`config.mk`:
```
export PLATFORM = ihp-sg13g2
export DESIGN_NAME = echo_filter_flat
export DESIGN_NICKNAME = d
export VERILOG_FILES = /design/src/rtl/echo_filter_pkg.sv /design/src/rtl/echo_filter_if.sv /design/src/rtl/echo_ring.sv /design/src/rtl/echo_filter.sv /design/src/flat_wrapper.sv
export SDC_FILE = /design/constraint.sdc
export NUM_CORES = 1
export LEC_CHECK = 0
export ABC_CLOCK_PERIOD_IN_PS = 3310
export BUFFER_PORTS_ARGS = -buffer_cell sg13g2_buf_2
export CAP_MARGIN = 5
export CELL_PAD_IN_SITES_DETAIL_PLACEMENT = 0
export CELL_PAD_IN_SITES_GLOBAL_PLACEMENT = 1
export CORE_UTILIZATION = 48
export CTS_CLUSTER_DIAMETER = 30
export DETAILED_ROUTE_END_ITERATION = 8
export GPL_TIMING_DRIVEN = 0
export PLACE_DENSITY_LB_ADDON = 0.1
export SLEW_MARGIN = 20
export SYNTH_ARGS = -nofsm -noshare
export SYNTH_HDL_FRONTEND = slang
export SYNTH_SLANG_ARGS = --single-unit
```
`constraint.sdc`:
```
create_clock -name clk -period 3.31 [get_ports clk]
set_clock_uncertainty 0.05 [all_clocks]
set_input_delay 0.331 -clock clk [delete_from_list [all_inputs] [get_ports clk]]
set_output_delay 0.331 -clock clk [all_outputs]
set_load 0.05 [all_outputs]
```
`src/rtl/echo_filter_pkg.sv`:
```
// Shared types and constants for the echo-width smoothing filter.
// Cycle constants assume the 12 MHz HFOSC clock.
package echo_filter_pkg;

  typedef enum logic [1:0] {
    EMPTY = 2'd0,
    SEED  = 2'd1,
    RUN   = 2'd2
  } state_t;

  localparam int unsigned CLK_HZ        = 12_000_000;
  localparam int unsigned CYCLES_PER_CM = 696;
  localparam int unsigned REJECT_LIMIT  = 3;

endpackage

```
`src/rtl/echo_filter_if.sv`:
```
// Sample-in / filtered-echo-out bundle between the sensor front end and the display converter.
// No flow control beyond in_ready: the producer fires single-cycle pulses and never waits.
interface echo_filter_if;

  logic        in_valid;
  logic [31:0] in_cycles;
  logic        in_ready;
  logic        out_valid;
  logic [31:0] out_cycles;
  logic        out_of_range;
  logic        primed;

  modport master (
    output in_valid, in_cycles,
    input  in_ready, out_valid, out_cycles, out_of_range, primed
  );

  modport slave (
    input  in_valid, in_cycles,
    output in_ready, out_valid, out_cycles, out_of_range, primed
  );

endinterface

```
`src/rtl/echo_ring.sv`:
```
// DEPTH x 32 circular sample buffer; every write lands at wr_ptr and advances it, wrapping.
// old_dat is combinational from the entry about to be overwritten; no backpressure.
module echo_ring #(
  parameter int LOG2_DEPTH = 3
) (
  input  logic                  clk,
  input  logic                  reset,
  input  logic                  wr_en,
  input  logic [31:0]           wr_dat,
  output logic [LOG2_DEPTH-1:0] wr_ptr,
  output logic [31:0]           old_dat
);

  localparam int DEPTH = 1 << LOG2_DEPTH;

  logic [31:0] mem [DEPTH];

  always_ff @(posedge clk) begin
    if (wr_en) begin
      mem[wr_ptr] <= wr_dat;
    end
  end

  always_ff @(posedge clk) begin
    if (reset) begin
      wr_ptr <= '0;
    end else if (wr_en) begin
      wr_ptr <= wr_ptr + 1'b1;
    end
  end

  assign old_dat = mem[wr_ptr];

endmodule

```
`src/rtl/echo_filter.sv`:
```
// Power-of-two moving average of clamped echo widths; 2-cycle in_valid->out_valid latency in RUN.
// in_ready drops for DEPTH cycles while seeding; pulses then are lost. Optional: ECHO_SPIKE_REJECT_EN.
module echo_filter
  import echo_filter_pkg::*;
#(
  parameter int          LOG2_DEPTH   = 3,
  parameter int unsigned MAX_CYCLES   = 278400,
  parameter int unsigned SPIKE_THRESH = 20880
) (
  input  logic               clk,
  input  logic               reset,
  echo_filter_if.slave       bus
);

  localparam int          SW    = 32 + LOG2_DEPTH;
  localparam logic [31:0] MAX_W = 32'(MAX_CYCLES);

  state_t                  state_q, state_d;
  logic [SW-1:0]           sum_q;
  logic [31:0]             seed_q;
  logic [31:0]             out_cycles_q;
  logic                    out_valid_q;
  logic                    oor_q;
  logic                    pend_q;

  logic                    acc;
  logic                    take;
  logic                    spike;
  logic                    raw_oor;
  logic [31:0]             s;
  logic                    ring_we;
  logic [31:0]             ring_wdat;
  logic [31:0]             ring_old;
  logic [LOG2_DEPTH-1:0]   ring_ptr;
  logic                    seed_done;

  assign raw_oor = bus.in_cycles > MAX_W;
  assign s       = raw_oor ? MAX_W : bus.in_cycles;
  assign acc     = bus.in_valid & bus.in_ready;
  assign take    = acc & ~spike;

  // The last seeding write is the one that wraps the ring pointer back to 0.
  assign seed_done = (state_q == SEED) && (&ring_ptr);

`ifdef ECHO_SPIKE_REJECT_EN
  logic [31:0] dist;
  logic [1:0]  rej_q;

  assign dist  = (s > out_cycles_q) ? (s - out_cycles_q) : (out_cycles_q - s);
  assign spike = (state_q == RUN) && (dist > 32'(SPIKE_THRESH)) && (rej_q < 2'(REJECT_LIMIT));

  always_ff @(posedge clk) begin
    if (reset) begin
      rej_q <= '0;
    end else if (acc && state_q == RUN) begin
      rej_q <= spike ? rej_q + 2'd1 : 2'd0;
    end
  end
`else
  assign spike = 1'b0;
`endif

  always_ff @(posedge clk) begin
    if (reset) begin
      state_q <= EMPTY;
    end else begin
      state_q <= state_d;
    end
  end

  always_comb begin
    state_d   = state_q;
    ring_we   = 1'b0;
    ring_wdat = s;
    case (state_q)
      EMPTY: begin
        if (acc) state_d = SEED;
      end
      SEED: begin
        ring_we   = 1'b1;
        ring_wdat = seed_q;
        if (seed_done) state_d = RUN;
      end
      RUN: begin
        ring_we = take;
      end
      default: state_d = EMPTY;
    endcase
  end

  always_ff @(posedge clk) begin
    if (reset) begin
      sum_q        <= '0;
      seed_q       <= '0;
      out_cycles_q <= '0;
      out_valid_q  <= 1'b0;
      oor_q        <= 1'b0;
      pend_q       <= 1'b0;
    end else begin
      out_valid_q <= 1'b0;
      pend_q      <= 1'b0;
      // Average is taken one edge after the sum update so it sees the new sample.
      if (pend_q) begin
        out_cycles_q <= sum_q[LOG2_DEPTH +: 32];
        out_valid_q  <= 1'b1;
      end
      if (seed_done) begin
        out_cycles_q <= seed_q;
        out_valid_q  <= 1'b1;
      end
      if (acc) begin
        oor_q <= raw_oor;
      end
      if (state_q == EMPTY && acc) begin
        sum_q  <= SW'(s) << LOG2_DEPTH;
        seed_q <= s;
      end
      if (state_q == RUN && take) begin
        sum_q  <= sum_q - SW'(ring_old) + SW'(s);
        pend_q <= 1'b1;
      end
    end
  end

  echo_ring #(
    .LOG2_DEPTH(LOG2_DEPTH)
  ) u_ring (
    .clk     (clk),
    .reset   (reset),
    .wr_en   (ring_we),
    .wr_dat  (ring_wdat),
    .wr_ptr  (ring_ptr),
    .old_dat (ring_old)
  );

  assign bus.in_ready     = (state_q != SEED);
  assign bus.primed       = (state_q == RUN);
  assign bus.out_valid    = out_valid_q;
  assign bus.out_cycles   = out_cycles_q;
  assign bus.out_of_range = oor_q;

endmodule
```
`src/flat_wrapper.sv`:
```
// flat-port wrapper written by rule: the top's interface ports become plain ports
module echo_filter_flat import echo_filter_pkg::*;
#(
  parameter int          LOG2_DEPTH   = 3,
  parameter int unsigned MAX_CYCLES   = 278400,
  parameter int unsigned SPIKE_THRESH = 20880
)
  (clk, reset, bus_in_valid, bus_in_cycles, bus_in_ready, bus_out_valid, bus_out_cycles, bus_out_of_range, bus_primed);
  echo_filter_if bus_i ();
  input  logic clk;
  input  logic reset;
  input wire logic [$bits(bus_i.in_valid)-1:0] bus_in_valid;
  input wire logic [$bits(bus_i.in_cycles)-1:0] bus_in_cycles;
  output wire logic [$bits(bus_i.in_ready)-1:0] bus_in_ready;
  output wire logic [$bits(bus_i.out_valid)-1:0] bus_out_valid;
  output wire logic [$bits(bus_i.out_cycles)-1:0] bus_out_cycles;
  output wire logic [$bits(bus_i.out_of_range)-1:0] bus_out_of_range;
  output wire logic [$bits(bus_i.primed)-1:0] bus_primed;
  assign bus_i.in_valid = bus_in_valid;
  assign bus_i.in_cycles = bus_in_cycles;
  assign bus_in_ready = bus_i.in_ready;
  assign bus_out_valid = bus_i.out_valid;
  assign bus_out_cycles = bus_i.out_cycles;
  assign bus_out_of_range = bus_i.out_of_range;
  assign bus_primed = bus_i.primed;
  echo_filter #(.LOG2_DEPTH(LOG2_DEPTH), .MAX_CYCLES(MAX_CYCLES), .SPIKE_THRESH(SPIKE_THRESH)) u_core (.clk(clk), .reset(reset), .bus(bus_i));
endmodule
```
==> qor.yml <==
cts_sinks: 249
num-fill-cells: 2952
reg2reg_to: "u_core.sum_q[31]$_SDFFE_PP0P_"
vdd_drop_max_mv: 7.81
wl_metal4_um: 3580
taps: 0
failed_checks: "max-fanout violations, negative setup slack"
maxCapViolations: 0
timing.critical_path.slowest_cell_delay_ps: 280
metal3_wirelength_um: 30500
clk_path_buf_depth: 3
post-dp-hpwl_um: 54600
ys_seq_elements: 249
area.sequential_um2: 12200
finalCoreUtilization_pct: 64.0
yosys.area.top_type: "sg13g2_dfrbpq_1"
avgRoutedWirePerCell_um: 29.4
die-height_um: 276
pwr_density_cell_nw_per_um2: 314
critPathMostFrequentCell: "sg13g2_buf_4"
ff2ff_path_depth: 22
number_of_antenna_violations_at_the_first_check_in_global_routing: 0
n_antenna_cell: 0
post-route-cell-area_um2: 36600
drtAntennaViolNets: 0
synth.most_common_cell: "sg13g2_nand2_1"
synth_top_cells_by_area: "sg13g2_dfrbpq_1, sg13g2_o21ai_1, sg13g2_nand2_1, sg13g2_nor2_1, sg13g2_mux4_1"
slew_of_the_pin_with_the_lowest_slew_margin_ps: 632
worstSetupStartpointType: "primary input"
report.final.hold_viol_count: 0
globalplace.congestion: 0.465
pins_over_their_fanout_limit: 1
syn_to_final_growth_pct: 31.3
max_slew_margin_pct: 74.8
timing.critical_path.to_type: "flop"
ctsRootBufferMaster: "sg13g2_buf_8"
critical_path.slowest_cell: "sg13g2_a221oi_1"
synthesis.instances: 1813
synth_commonest_cells: "sg13g2_nand2_1, sg13g2_dfrbpq_1, sg13g2_o21ai_1"
cts_max_level: 4
via_count_of_the_first_global_routing_pass: 14300
clk_transition_reported_paths_ps: 20
drt-pass1-iter-count: 5
max_freq_mhz: 300
hold_depth: 3
final_net_count: 2409
clock_latency_of_the_later_clocked_register_in_the_worst_skew_pair_ps: 400
global_route_wire_length_before_repair_um: 106000
numCtsBuffers: 91
dp_cell_count: 2219
die_wd_um: 276
hold_path.class: "in -> reg"
core.rowCount: 63
final-max-slew-violation-count: 0
globalRouteTotalUtil_pct: 12.2
hold_path_end: "u_core.bus.out_of_range$_SDFFE_PP0P_"
initialDrtViolationCount: 987
grt_start_max_net_pins: 17
design.die.area_um2: 76300
yosys_most_used_dff: "sg13g2_dfrbpq_1"
syn-cell-area_um2: 27900
worstPathArrival_ps: 3560
layout-drive-gt1-share_pct: 12.6
multi_input_area_um2: 13400
worst_path_required_time_ps: 3540
crit_type: "in -> reg"
seq_area_frac_synth_pct: 43.7
layout_worst_path_cycle_share_pct: 101
grt_remaining_overflow: 0
average_instance_area_after_synthesis_um2: 15.4
synth_cell_type_count: 39
floorplan.io_pins: 71
r2r_slack_ps: 10
initial_utilization_pct: 48.7
fp.coreArea_um2: 57300
detail_route.vias_per_cell: 6.03
post_layout_nonfiller_instances: 2423
cts_tree: "built"
placement.io_buffers: 56
fin_ws_ps: -19.6
run_status: "finished, violations left"
setup_viol: 3
crit_fanout: 8
layout_min_cycle_time_ps: 3330
p_leak_nw: 1550
synth_top_area_share_pct: 43.7
metal2_length_um: 37100
drt-total-wl_um: 71200
drc: 0
hold_start: "bus_in_valid"
routed-via-count: 14600
yosysWarningCount: 1
place_area_um2: 31000
setup_repair_after_global_routing_missed_its_margin: "true"
-- registers in the layout, indices dropped and copies added (netlist names), named ones only --
| signal | count |
|---|---|
| u_core.u_ring.wr_ptr | 3 |
| u_core.bus.out_cycles | 32 |
| u_core.bus.out_of_range | 1 |
| u_core.u_ring.mem | 152 |
| u_core.state_q | 2 |
| u_core.bus.out_valid | 1 |
| u_core.sum_q | 35 |
| u_core.seed_q | 19 |
| u_core.pend_q | 1 |
-- logic make-up after synthesis --
| logic type | share of synthesized area [%] |
|---|---|
| multiplexers | 7.57 |
| buffers and inverters | 8.39 |
| other | 0.0260 |
| AND/OR/NAND/NOR | 21.8 |
| XOR/XNOR | 2.91 |
| flip-flops | 43.7 |
| AO/OA/AOI/OAI | 15.6 |
-- final cells by class --
| class | count | area share, % |
|---|---|---|
| clock buffers | 104 | 12.4 |
| plain buffers | 223 | 5.90 |
| inverters | 28 | 0.416 |
| flip-flops and latches | 249 | 33.3 |
| clock inverters | 38 | 0.659 |
| tie cells | 249 | 4.93 |
| multi-input cells | 1303 | 36.6 |
| repair buffers | 229 | 5.74 |
-- cells in the final DEF, fill, tap and decap left out, drive strengths merged --
cell	netlist	layout
buf	232	556
and3	19	19
dfrbpq	249	249
nor2b	48	48
and2	28	28
a21o	26	26
mux2	43	43
mux4	35	35
inv	28	66
nor3	35	35
and4	6	6
xor2	13	13
nor4	12	12
xnor2	43	43
a221oi	23	23
or4	8	8
o21ai	224	224
nand4	21	21
a22oi	25	25
nand3	37	37
nand2b	25	25
nor2	192	192
tiehi	1	249
a21oi	150	150
or3	5	5
nand3b	11	11
nand2	263	263
or2	11	11
-- report_power, final --
part           switching, mW  internal, mW
sequential            0.0505          4.28
combinational          0.688         0.555
clock                   1.50          4.41
total                   2.23          9.25
-- per-stage QoR --
stage | power [mW] | hold slack, ps | TNS [ps] | worst slack [ps]
6_report | 11.5 | 104 | -33.9 | -19.6
5_1_grt | 11.8 | 62.6 | -2110 | -192
4_1_cts | 11.4 | 59.3 | -34.5 | -24.8
3_5_place_dp | 5.50 | 225 | -61570 | -1550
3_3_place_gp | 5.46 | 221 | -4690 | -438
2_1_floorplan | 5.22 | 212 | 0 | 219
-- layer usage --
metal | up-vias | share of wire, % | global-route usage (%)
Metal4 | 2 | 5.0 | 0.401
Metal5 | - | 0.048 | 0
Metal2 | 6823 | 52 | 30.7
Metal1 | 7340 | - | -
Metal3 | 442 | 43 | 18.8
-- worst max-delay path: cells and delay by family --
family                 cells  cell delay [ps]
and+or+nand+nor            7              970
buffers and inverters     11             1180
AOI/OAI and AO/OA          8             1080
-- how the worst max path moves through the flow --
stage,start,end,slack (ps),cells after the start
finish,bus_in_cycles[24],u_core.sum_q[31]$_SDFFE_PP0P_,-20,26
global route,flop,u_core.sum_q[31]$_SDFFE_PP0P_,-190,23
CTS,flop,u_core.sum_q[31]$_SDFFE_PP0P_,-20,23
detailed placement,bus_in_cycles[20],u_core.sum_q[31]$_SDFFE_PP0P_,-1550,27
global placement,bus_in_cycles[15],u_core.sum_q[31]$_SDFFE_PP0P_,-440,24
floorplan,bus_in_cycles[3],u_core.sum_q[18]$_SDFFE_PP0P_,220,22
-- timing repair --
item,CTS,global route
setup endpoints to repair,80,18
pin swaps,29,35
hold buffers,0,0
setup buffers,34,37
gates resized for setup,69,17
No activity file was read; power rests on OpenSTA's default activity.
